==> config.mk <==
export PLATFORM = ihp-sg13g2
export DESIGN_NAME = mem_access_unit
export DESIGN_NICKNAME = d
export VERILOG_FILES = /design/src/rtl/mem_access_unit.sv
export SDC_FILE = /design/constraint.sdc
export NUM_CORES = 1
export LEC_CHECK = 0
export ABC_CLOCK_PERIOD_IN_PS = 1100
export BUFFER_PORTS_ARGS = -buffer_cell sg13g2_buf_2
export CORE_MARGIN = 35
export CORE_UTILIZATION = 47
export DETAILED_ROUTE_END_ITERATION = 7
export PLACE_DENSITY = 0.79
export SLEW_MARGIN = 20
export SYNTH_ARGS = -nofsm -noshare
export SYNTH_HDL_FRONTEND = slang
export SYNTH_SLANG_ARGS = --single-unit
==> constraint.sdc <==
create_clock -name clk -period 1.1 [get_ports clk]
set_clock_uncertainty 0.2 [all_clocks]
set_input_delay 0.055 -clock clk [delete_from_list [all_inputs] [get_ports clk]]
set_output_delay 0.055 -clock clk [all_outputs]
set_load 0.005 [all_outputs]
==> src/rtl/mem_access_unit.sv <==
// MEM-stage load/store front end: word-wide datamem access,
// byte/half extract on load, read-modify-write on SB/SH.
module mem_access_unit #(
    parameter bit BIG_ENDIAN = 1'b1
) (
    input  logic        clk,
    input  logic        rst_n,
    input  logic        req_valid,
    input  logic [2:0]  req_op,
    input  logic [31:0] req_addr,
    input  logic [31:0] req_wdata,
    output logic        dm_memwrite,
    output logic        dm_memread,
    output logic [31:0] dm_addr,
    output logic [31:0] dm_wdata,
    input  logic [31:0] dm_rdata,
    output logic [31:0] load_data,
    output logic        stall,
    output logic        misalign,
    output logic [31:0] bad_addr,
    input  logic        misalign_clr
);

    localparam logic [2:0] OP_LB  = 3'd0;
    localparam logic [2:0] OP_LBU = 3'd1;
    localparam logic [2:0] OP_LH  = 3'd2;
    localparam logic [2:0] OP_LHU = 3'd3;
    localparam logic [2:0] OP_LW  = 3'd4;
    localparam logic [2:0] OP_SB  = 3'd5;
    localparam logic [2:0] OP_SH  = 3'd6;
    localparam logic [2:0] OP_SW  = 3'd7;

    typedef enum logic {
        IDLE   = 1'b0,
        RMW_WR = 1'b1
    } state_t;

    state_t      state;
    logic [31:0] merge_q;
    logic [31:0] addr_q;

    logic [31:0] word_addr;
    logic [4:0]  bsh;
    logic [4:0]  hsh;
    logic [31:0] rsh_b;
    logic [31:0] rsh_h;
    logic [7:0]  rbyte;
    logic [15:0] rhalf;
    logic [31:0] merged;
    logic        is_ld;
    logic        is_half;
    logic        is_word;
    logic        is_rmw;
    logic        bad;
    logic        go;

    assign word_addr = {req_addr[31:2], 2'b00};

    // Bit offset of the addressed byte/half within the word
    assign bsh = BIG_ENDIAN ? {~req_addr[1:0], 3'b000}
                            : { req_addr[1:0], 3'b000};
    assign hsh = BIG_ENDIAN ? {~req_addr[1], 4'b0000}
                            : { req_addr[1], 4'b0000};

    assign rsh_b = dm_rdata >> bsh;
    assign rsh_h = dm_rdata >> hsh;
    assign rbyte = rsh_b[7:0];
    assign rhalf = rsh_h[15:0];

    assign is_ld   = (req_op <= OP_LW);
    assign is_half = (req_op == OP_LH) || (req_op == OP_LHU)
                  || (req_op == OP_SH);
    assign is_word = (req_op == OP_LW) || (req_op == OP_SW);
    assign is_rmw  = (req_op == OP_SB) || (req_op == OP_SH);

    assign bad = req_valid && (state == IDLE)
              && ((is_half && req_addr[0])
               || (is_word && (req_addr[1:0] != 2'b00)));
    assign go  = req_valid && (state == IDLE) && !bad;

    always_comb begin
        merged = dm_rdata;
        if (req_op == OP_SH)
            merged = (dm_rdata & ~(32'h0000_FFFF << hsh))
                   | ({16'h0000, req_wdata[15:0]} << hsh);
        else
            merged = (dm_rdata & ~(32'h0000_00FF << bsh))
                   | ({24'h000000, req_wdata[7:0]} << bsh);
    end

    // Outputs are gated by rst_n so a reset mid-RMW aborts the write at once
    always_comb begin
        dm_memwrite = 1'b0;
        dm_memread  = 1'b0;
        dm_addr     = 32'h0;
        dm_wdata    = 32'h0;
        load_data   = 32'h0;
        stall       = 1'b0;
        if (rst_n) begin
            if (state == RMW_WR) begin
                dm_memwrite = 1'b1;
                dm_addr     = addr_q;
                dm_wdata    = merge_q;
            end else if (go) begin
                dm_addr = word_addr;
                unique case (1'b1)
                    is_ld: begin
                        dm_memread = 1'b1;
                        case (req_op)
                            OP_LB:   load_data = {{24{rbyte[7]}}, rbyte};
                            OP_LBU:  load_data = {24'h0, rbyte};
                            OP_LH:   load_data = {{16{rhalf[15]}}, rhalf};
                            OP_LHU:  load_data = {16'h0, rhalf};
                            default: load_data = dm_rdata;
                        endcase
                    end
                    is_rmw: begin
                        dm_memread = 1'b1;
                        stall      = 1'b1;
                    end
                    default: begin
                        dm_memwrite = 1'b1;
                        dm_wdata    = req_wdata;
                    end
                endcase
            end
        end
    end

    always_ff @(posedge clk or negedge rst_n) begin
        if (!rst_n) begin
            state    <= IDLE;
            merge_q  <= 32'h0;
            addr_q   <= 32'h0;
            misalign <= 1'b0;
            bad_addr <= 32'h0;
        end else begin
            unique case (state)
                IDLE: begin
                    if (go && is_rmw) begin
                        merge_q <= merged;
                        addr_q  <= word_addr;
                        state   <= RMW_WR;
                    end
                end
                RMW_WR: state <= IDLE;
            endcase
            if (misalign_clr) begin
                misalign <= 1'b0;
            end else if (bad) begin
                misalign <= 1'b1;
                if (!misalign)
                    bad_addr <= req_addr;
            end
        end
    end

endmodule

==> results of run 1 <==
-- worst reg2reg max path, delay by kind of cell, from the launching register on --
kind                   cells  stage delay (ps)
multiplexers               1              150
AND/OR/NAND/NOR            2              160
flip-flops                 1              190
buffers and inverters      5              470
-- logic make-up after synthesis --
logic type | Yosys count | synth area share (%)
other | 1 | 0.0693
buffers and inverters | 146 | 9.35
AND/OR/NAND/NOR | 119 | 9.60
multiplexers | 122 | 21.1
AO/OA/AOI/OAI | 152 | 14.8
flip-flops | 96 | 44.9
XOR/XNOR | 1 | 0.139
-- metrics by stage --
step                      utilization (%)  total power [mW]
after global placement               64.3              7.96
after CTS                            75.7              11.4
final                                77.3              11.5
after floorplan                         -              6.98
after detailed placement             64.3              8.01
after global routing                 77.3              11.9
-- how the worst max path moves through the flow --
stage | from | to | slack [ps] | depth (start not counted)
final | state | load_data[0] | -450 | 9
after global routing | state | dm_wdata[27] | -550 | 7
after CTS | state | dm_wdata[5] | -470 | 7
after detailed placement | req_op[1] | dm_addr[26] | -230 | 8
after global placement | req_op[1] | dm_wdata[24] | -190 | 9
after floorplan | req_op[0] | bad_addr[0] | -20 | 6
-- routing by layer --
layer | track usage [%] | vias to the layer above | part of all wire, % | wire [µm]
Metal1 | - | 3115 | - | -
Metal2 | 22.6 | 2982 | 50 | 18000
Metal3 | 16.1 | 217 | 47 | 17000
Metal4 | 0.134 | 2 | 3.6 | 1310
Metal5 | 0 | - | 0.039 | 14
-- synth_stat cells --
cell | number | area share (%)
buf_2 | 24 | 2.1
nand3b_1 | 4 | 0.49
a22oi_1 | 56 | 5.8
xor2_1 | 1 | 0.14
or3_1 | 1 | 0.12
and2_1 | 8 | 0.69
nand2_1 | 50 | 3.5
nor3_1 | 2 | 0.17
a221oi_1 | 1 | 0.14
nor4_1 | 2 | 0.21
nand4_1 | 1 | 0.10
buf_1 | 24 | 1.7
tielo | 1 | 0.069
or4_1 | 1 | 0.14
a21oi_1 | 37 | 3.2
inv_1 | 93 | 4.8
a21o_1 | 17 | 2.1
nor4_2 | 1 | 0.21
buf_8 | 1 | 0.23
nor2b_1 | 8 | 0.69
a21oi_2 | 1 | 0.14
nand3_1 | 9 | 0.78
or2_1 | 5 | 0.43
nor2_1 | 15 | 1.0
nand2b_1 | 11 | 0.95
o21ai_1 | 40 | 3.5
mux2_1 | 122 | 21
nor2_2 | 1 | 0.10
dfrbpq_1 | 96 | 45
buf_4 | 4 | 0.55
-- report_power, final --
part	switching [mW]	internal, mW
Clock	1.02	2.18
Combinational	0.839	1.26
Sequential	0.350	5.86
-- repair_timing --
action | CTS | global route
setup buffers | 9 | 7
pin swaps | 29 | 14
gates resized for setup | 43 | 28
hold endpoints to repair | 94 | 1
setup endpoints to repair | 187 | 191
-- layout make-up --
type	count	share of cell area [%]
clock buffers	17	4.53
repair buffers	469	34.2
flip-flops and latches	96	28.5
inverters	93	3.06
tie cells	2	0.0878
multi-input cells	394	29.7
-- state kept, by name, summed over array words and instances, names as in the netlist --
| register | count |
|---|---|
| merge_q | 32 |
| state | 1 |
| bad_addr | 32 |
| misalign | 1 |
| addr_q | 30 |
==> out/metrics.cfg, run 1 <==
[critical_path]
worst-endpoint-required_ps = 840
cp_data_arrival_time_ps = 1300
start_kind = register
r2r_end = merge_q[1]
crit_chain = buf_1 > nor2b_2 > nand4_1 > buf_4 > buf_1 > buf_1 > buf_8 > a21oi_2 > buf_2
path_delay_family = buffers and inverters
worst-path-buf-inv = 6
rrSetupSlack_ps = -200
path_class = register to primary output
cp_max_fo = 8
worst_r2r_startpoint = state
worstRegToRegCells = 8
slowest_delay_ps = 190
cpMostUsedCell = buf_1
cpMaxStageDelayCell = dfrbpq_2
endpoint_kind = primary output

[clock_network]
max-clock-path-buffers = 2
cts_sinks = 96
hold_buffers = 83
clk_pin_slew_ps = 30
root_buffer = buf_8
clock_latency_ps = 300
htreeDepth = 4
cts_tree = done
cts_buffers = 17

[placed_design]
dp_cells = 957
placed_cell_area_um2 = 13700
gp_congestion = 0.619
dpl.hpwl_mm = 27.9
port_buffers = 232
post-place-ws_ps = -233

[detailed_routing]
routed_via_density = 5.90
ant_nets = 0
drt-wirelength-per-cell_um = 33.9
finalWirelength_mm = 36.3
drt_iter0_drc = 411
drc = 0
dr_total_vias = 6316
drt_pass1_iterations = 4

[global_routing]
grt_util_all_layers_pct = 9.56
grt_pass1_vias = 6312
grt_overflow = 0
antenna_found_initial = 0
grt_pass1_wl_mm = 50.6
grt_start_max_net_pins = 17

[power_and_ir_drop]
power.leakage_nw = 491
power.density_nw_per_um2 = 695
ir_worst_vdd_uv = 12000

[die]
io_pins = 235
rows = 38
coreArea_um2 = 21400
die_height_um = 219
start_util_pct = 49.0
die_width_um = 219
die_area_um2 = 48100
tap_cells = 0

[yosys]
yosysSeqAreaShare_pct = 44.9
syn_area_per_cell_um2 = 16.4
syn-cell-area_um2 = 10500
synth_cell_types = 30
synth_cells = 637
ys_warn_count = 1
synth_seq_cells = 96

[layout]
layout_common_cells = buf_2 (247), mux2_1 (122), dfrbpq_1 (95)
syn2layout_area_growth_pct = 57.8
final_layout_size_suffix_gt1_share_pct = 33.1
layout_commonest_cell = buf_2
multiInputGateArea_um2 = 4910
stdcell_area_um2 = 16500
final_cells = 1071
fillCellCount = 801
diodes = 0
regArea_um2 = 4700
nNetsFinal = 1176

[timing]
finalHoldViolCount = 1
post-route-min-period_ps = 1550
timing.fmax_mhz = 643
tightest_slew_ps = 268
slew_violations = 0
whs_ps = -59.9
setup_ws_ps = -455
setup_viol = 190
fin_crit_sh_pct = 141
timing.setup.tns_ps = -54090
drv_fanout = 1
slew_headroom_pct = 89.3
rsz0062_at_grt = true

[min_path]
hp-class = primary input to register
hold_depth = 5
min_to = state
hold_start = req_op[2]

[status]
failed_checks = hold timing, fanout limit, setup timing
status = finished with violations

[job]
drv_cap = 0

(Power assumes the default switching activity.)
==> run 2: changes to the inputs <==
==> constraint.sdc (replaced) <==
create_clock -name clk -period 1.1 [get_ports clk]
set_clock_uncertainty 0.2 [all_clocks]
set_input_delay 0.165 -clock clk [delete_from_list [all_inputs] [get_ports clk]]
set_output_delay 0.165 -clock clk [all_outputs]
set_load 0.005 [all_outputs]
==> out/metrics.cfg, run 2 (synthesized netlist as in run 1, its figures left out) <==
[status]
status = finished with violations
failed_checks = fanout limit, setup timing

[detailed_routing]
drc = 0  ; unchanged
routed_via_density = 5.87  ; -0.45%
ant_nets = 0  ; unchanged
drt_iter0_drc = 311  ; -24%
drt-wirelength-per-cell_um = 34.0  ; +0.25%
drt_pass1_iterations = 5  ; +1
dr_total_vias = 6188  ; -2.0%
finalWirelength_mm = 35.9  ; -1.3%

[die]
die_width_um = 219  ; unchanged
io_pins = 235  ; unchanged
die_area_um2 = 48100  ; unchanged
tap_cells = 0  ; unchanged
rows = 38  ; unchanged
start_util_pct = 49.0  ; unchanged
die_height_um = 219  ; unchanged
coreArea_um2 = 21400  ; unchanged

[power_and_ir_drop]
ir_worst_vdd_uv = 15600  ; +30%
power.leakage_nw = 493  ; +0.55%
combinationalPowerShare_pct = 18.1  ; -0.2 points
power.density_nw_per_um2 = 702  ; +0.91%
internal_power_mw = 9.26  ; -0.30%
clkPwrFrac_pct = 27.8  ; about the same
p_sw_mw = 2.20  ; about the same
switching_share_pct = 19.2  ; +0.033 points
seqPwrFrac_pct = 54.1  ; about the same

[min_path]
hold_start = dm_rdata[21]
min_to = merge_q[21]
hp-class = primary input to register
hold_depth = 3  ; -2

[critical_path]
start_kind = register
rrSetupSlack_ps = -230  ; -30 ps
path_class = register to primary output
worstRegToRegCells = 9  ; +1
worst_r2r_startpoint = state
r2r_end = addr_q[20]
cp_data_arrival_time_ps = 1300  ; about the same
endpoint_kind = primary output
cp_max_fo = 6  ; -2
worst-endpoint-required_ps = 730  ; -110 ps

[layout]
top_regs = bad_addr x32, merge_q x32, addr_q x30
final_layout_size_suffix_gt1_share_pct = 35.7  ; +2.6 points
fillCellCount = 834  ; +4.1%
layout_commonest_cell = buf_2
final_util_pct = 76.4  ; -0.90 points
syn2layout_area_growth_pct = 56.0
diodes = 0  ; unchanged
nNetsFinal = 1159  ; -1.4%
layout_common_cells = buf_2 (262), mux2_1 (122), dfrbpq_1 (95)

[clock_network]
max-clock-path-buffers = 2  ; unchanged
cts_tree = done
cts_buffers = 17  ; unchanged
clk_pin_slew_ps = 30  ; about the same
cts_sinks = 96  ; unchanged
clock_latency_ps = 290  ; about the same
htreeDepth = 4  ; unchanged
root_buffer = buf_8

[timing]
setup_ws_ps = -566  ; -111 ps
post-route-min-period_ps = 1670  ; +111 ps
rsz0062_at_grt = true
drv_fanout = 1  ; unchanged
finalHoldViolCount = 0  ; -1
whs_ps = 14.5  ; +74.4 ps
timing.fmax_mhz = 600  ; -6.7%
fin_crit_sh_pct = 151  ; +10 points
tightest_slew_ps = 247  ; -21.0 ps
setup_viol = 191  ; +0.53%
slew_headroom_pct = 90.2  ; +0.84 points
slew_violations = 0  ; unchanged

[placed_design]
post-place-ws_ps = -347  ; -113 ps
gp_congestion = 0.610  ; -1.4%
port_buffers = 232  ; unchanged
dpl.hpwl_mm = 27.5  ; -1.3%

[global_routing]
grt_util_all_layers_pct = 9.58  ; +0.016 points
grt_overflow = 0  ; unchanged
antenna_found_initial = 0  ; unchanged
grt_pass1_wl_mm = 51.3  ; +1.5%
grt_start_max_net_pins = 17  ; unchanged
grt_pass1_vias = 6409  ; +1.5%

[job]
drv_cap = 0  ; unchanged

==> run 2: changes by cell type in the layout (fill, tap and decap cells not counted), moves of 4 or more <==
cell and delta:
dlygate4sd3_1 -27, buf_2 +15, buf_8 -15, a21oi_1 -11, a21oi_2 +11, buf_16 +9
buf_1 +5, buf_4 -4
==> run 2: timing repair <==
action                                  in CTS  in global routing
endpoints found under the setup margin     191                192
pin swaps                                    4                 10
endpoints found under the hold margin       79                  0
setup buffers                               14                  6
gates resized for setup                     69                  7
hold buffers                                56                  0
==> run 2: power by group through the flow <==
stage / clock network, mW / logic (mW) / registers (mW)
after floorplan: 0 / 0.943 / 6.11
after global placement: 0 / 1.75 / 6.21
after detailed placement: 0 / 1.79 / 6.23
after CTS: 3.20 / 2.03 / 6.20
after global routing: 3.33 / 2.23 / 6.28
final: 3.18 / 2.08 / 6.21
==> run 2: layer usage <==
| layer | vias up | wire length, µm | global-route usage (%) |
|---|---|---|---|
| Metal5 | - | 120 | 0.115 |
| Metal4 | 6 | 897 | 0.134 |
| Metal3 | 172 | 17200 | 16.5 |
| Metal2 | 2934 | 17600 | 22.1 |
| Metal1 | 3076 | - | - |
==> run 2: critical path, stage by stage, from the launching register on <==
cell and delay (ps):
dfrbpq_2 190, nand3b_1 160, nor4_2 220, buf_2 150, buf_8 90, a22oi_1 60
inv_1 50, buf_2 80
==> run 2: cell type report <==
cell class                 instances  area (µm²)  share of cell area, %
tie                                2        14.5                 0.0888
inverter                          93         510                   3.12
timing repair buffer             452        5380                   32.9
sequential                        96        4700                   28.8
clock buffer                      17         749                   4.59
multi-input combinational        394        4980                   30.5
==> run 2: per-stage QoR <==
| stage | setup TNS [ps] | std cells | total power [mW] | instance area [µm²] |
|---|---|---|---|---|
| after global placement | -52190 | 966 | 7.96 | 13800 |
| after floorplan | -16240 | 638 | 7.05 | 11000 |
| after CTS | -62990 | 1050 | 11.4 | 16300 |
| final | -68050 | 1054 | 11.5 | 16300 |
| after global routing | -82330 | 1054 | 11.8 | 16300 |
| after detailed placement | -54540 | 966 | 8.02 | 13800 |
==> run 2: worst max path at each step <==
stage / end / startpoint / cells after the start / slack, ps
floorplan: dm_addr[19] / req_op[0] / 7 / -130
global placement: load_data[25] / req_addr[1] / 7 / -320
detailed placement: dm_addr[29] / req_op[0] / 8 / -350
CTS: dm_wdata[0] / state / 7 / -540
global route: dm_wdata[22] / state / 7 / -660
finish: dm_wdata[22] / state / 7 / -570
==> run 3: changes to the inputs <==
Settings changed: ABC_CLOCK_PERIOD_IN_PS 1100 to 1700, CORE_UTILIZATION 47 to 50, CTS_BUF_LIST set to sg13g2_buf_8, PLACE_DENSITY 0.79 to 0.8.
Clock period 1.1 ns to 1.7 ns, I/O delays scaled along.
==> out/metrics.cfg, run 3 (synthesized netlist as in run 1, its figures left out) <==
[placed_design]
gp_congestion = 0.617  ; +1.1%
post-place-ws_ps = -54.1  ; +293 ps
port_buffers = 232  ; unchanged
dpl.hpwl_mm = 26.9  ; -2.5%
dp_cells = 914  ; -5.4%
placed_cell_area_um2 = 13100  ; -5.2%

[timing]
slew_headroom_pct = 90.5  ; +0.34 points
finalHoldViolCount = 0  ; unchanged
tightest_slew_ps = 238  ; -8.55 ps
drv_fanout = 1  ; unchanged
post-route-min-period_ps = 1660
timing.setup.tns_ps = 0  ; +68050 ps
setup_ws_ps = 38.4  ; +604 ps
whs_ps = 35.7  ; +21.2 ps
fin_crit_sh_pct = 97.7
slew_violations = 0  ; unchanged
timing.fmax_mhz = 602
setup_viol = 0  ; -100%
rsz0062_at_grt = true

[clock_network]
htreeDepth = 4  ; unchanged
cts_buffers = 17  ; unchanged
clk_pin_slew_ps = 30  ; about the same
cts_tree = done
cts_sinks = 96  ; unchanged
max-clock-path-buffers = 2  ; unchanged
clock_latency_ps = 220  ; -70 ps
root_buffer = buf_8

[critical_path]
worst-endpoint-required_ps = 1240  ; +510 ps
crit_chain = buf_2 > nand2b_1 > a21o_1 > nand4_1 > buf_4 > buf_4 > o21ai_1 > buf_2
start_kind = primary input
cp_data_arrival_time_ps = 1210  ; -90 ps
cp_max_fo = 8  ; +2
slowest_delay_ps = 180  ; -40 ps
endpoint_kind = primary output
worst-path-buf-inv = 4  ; unchanged
path_class = primary input to primary output
path_delay_family = buffers and inverters
cpMaxStageDelayCell = nand4_1

[die]
die_area_um2 = 46100  ; -4.1%
rows = 37  ; -2.6%
die_height_um = 215  ; -2.1%
start_util_pct = 51.8  ; +2.8 points
io_pins = 235  ; unchanged
coreArea_um2 = 20200  ; -5.5%
tap_cells = 0  ; unchanged
die_width_um = 215  ; -2.1%

[detailed_routing]
drt-wirelength-per-cell_um = 33.4  ; -1.8%
ant_nets = 0  ; unchanged
dr_total_vias = 5540  ; -10%
drt_pass1_iterations = 4  ; -1
finalWirelength_mm = 31.5  ; -12%
drc = 0  ; unchanged
routed_via_density = 5.88  ; +0.17%
drt_iter0_drc = 250  ; -20%

[min_path]
hp-class = primary input to register

[global_routing]
grt_pass1_vias = 5657  ; -12%
grt_pass1_wl_mm = 43.9  ; -14%
metal2_usage_pct = 20.4  ; -1.8 points
antenna_found_initial = 0  ; unchanged
grt.busiest_layer = Metal2
grt_util_metal4_pct = 0  ; -0.13 points
grt_util_all_layers_pct = 8.72  ; -0.86 points
grtUsagemetal3_pct = 15.0  ; -1.4 points
grt_start_max_net_pins = 17  ; unchanged
grt_overflow = 0  ; unchanged

[power_and_ir_drop]
clkPwrFrac_pct = 19.7  ; -8.1 points
power.total_mw = 6.37  ; -44%
power.leakage_nw = 512  ; +3.8%
ir_worst_vdd_uv = 12800  ; -18%
seqPwrFrac_pct = 62.9  ; +8.8 points
internal_power_mw = 5.16  ; -44%
power.density_nw_per_um2 = 463  ; -34%
p_sw_mw = 1.21  ; -45%
combinationalPowerShare_pct = 17.4  ; -0.7 points
switching_share_pct = 19.0  ; -0.22 points

[layout]
top_regs = bad_addr x32, merge_q x32, addr_q x30
syn2layout_area_growth_pct = 31.1
final_util_pct = 68.0  ; -8.5 points
nNetsFinal = 1047  ; -9.7%
diodes = 0  ; unchanged
final_cells = 942  ; -11%
stdcell_area_um2 = 13700  ; -16%
layout_common_cells = buf_2 (252), mux2_1 (122), dfrbpq_1 (95)
layout_commonest_cell = buf_2
final_layout_size_suffix_gt1_share_pct = 32.3  ; -3.4 points

[status]
status = finished with violations
failed_checks = fanout limit

[job]
drv_cap = 0  ; unchanged

==> run 3: changes by cell type in the layout (fill, tap and decap cells not counted), sizes merged <==
cell         before  now
buf             413  356
dlygate4sd3      56    1
==> run 3: final timing paths <==
kind                             start          end  slack [ps]  cells after the start
max                          req_op[0]  dm_addr[30]          40                      8
min                        req_addr[7]  bad_addr[7]          40                      2
max reg2reg                      state  merge_q[27]         410                      5
min reg2reg                bad_addr[8]  bad_addr[8]         120                      1
max in group asynchronous        rst_n  merge_q[27]         330                      5
min in group asynchronous        rst_n        state         200                      2
==> run 3: cell type report <==
cell class	instances	area [µm²]
Inverter	93	508
Clock buffer	17	401
Sequential cell	96	4700
Fill cell	975	6470
Multi-Input combinational cell	394	4800
Timing Repair Buffer	340	3310
Tie cell	2	14.5
==> run 3: power by group through the flow <==
stage / sequential (mW) / combinational [mW] / clock, mW
after floorplan: 3.95 / 0.558 / 0
after global placement: 4.02 / 1.08 / 0
after detailed placement: 4.03 / 1.10 / 0
after CTS: 4.01 / 1.11 / 1.27
after global routing: 4.05 / 1.21 / 1.36
final: 4.00 / 1.11 / 1.26
==> run 3: routing by layer <==
layer | wire (µm) | vias to the layer above | part of all wire, %
Metal5 | 0 | - | 0
Metal4 | 639 | 0 | 2.0
Metal3 | 15100 | 116 | 48
Metal2 | 15700 | 2582 | 50
Metal1 | - | 2842 | -
==> run 3: worst register-to-register path, stage by stage (launching register included) <==
cell      delay, ps
dfrbpq_2        200
nor2b_2          70
nand3_1         210
buf_1           200
buf_2           150
mux2_1          140
==> run 3: timing repair <==
action / CTS / global route
resized for setup: 8 / 14
pin swaps: 4 / 10
setup endpoints to repair: 51 / 71
hold endpoints to repair: 1 / 0
hold buffers: 1 / 0
setup buffers: 5 / 7
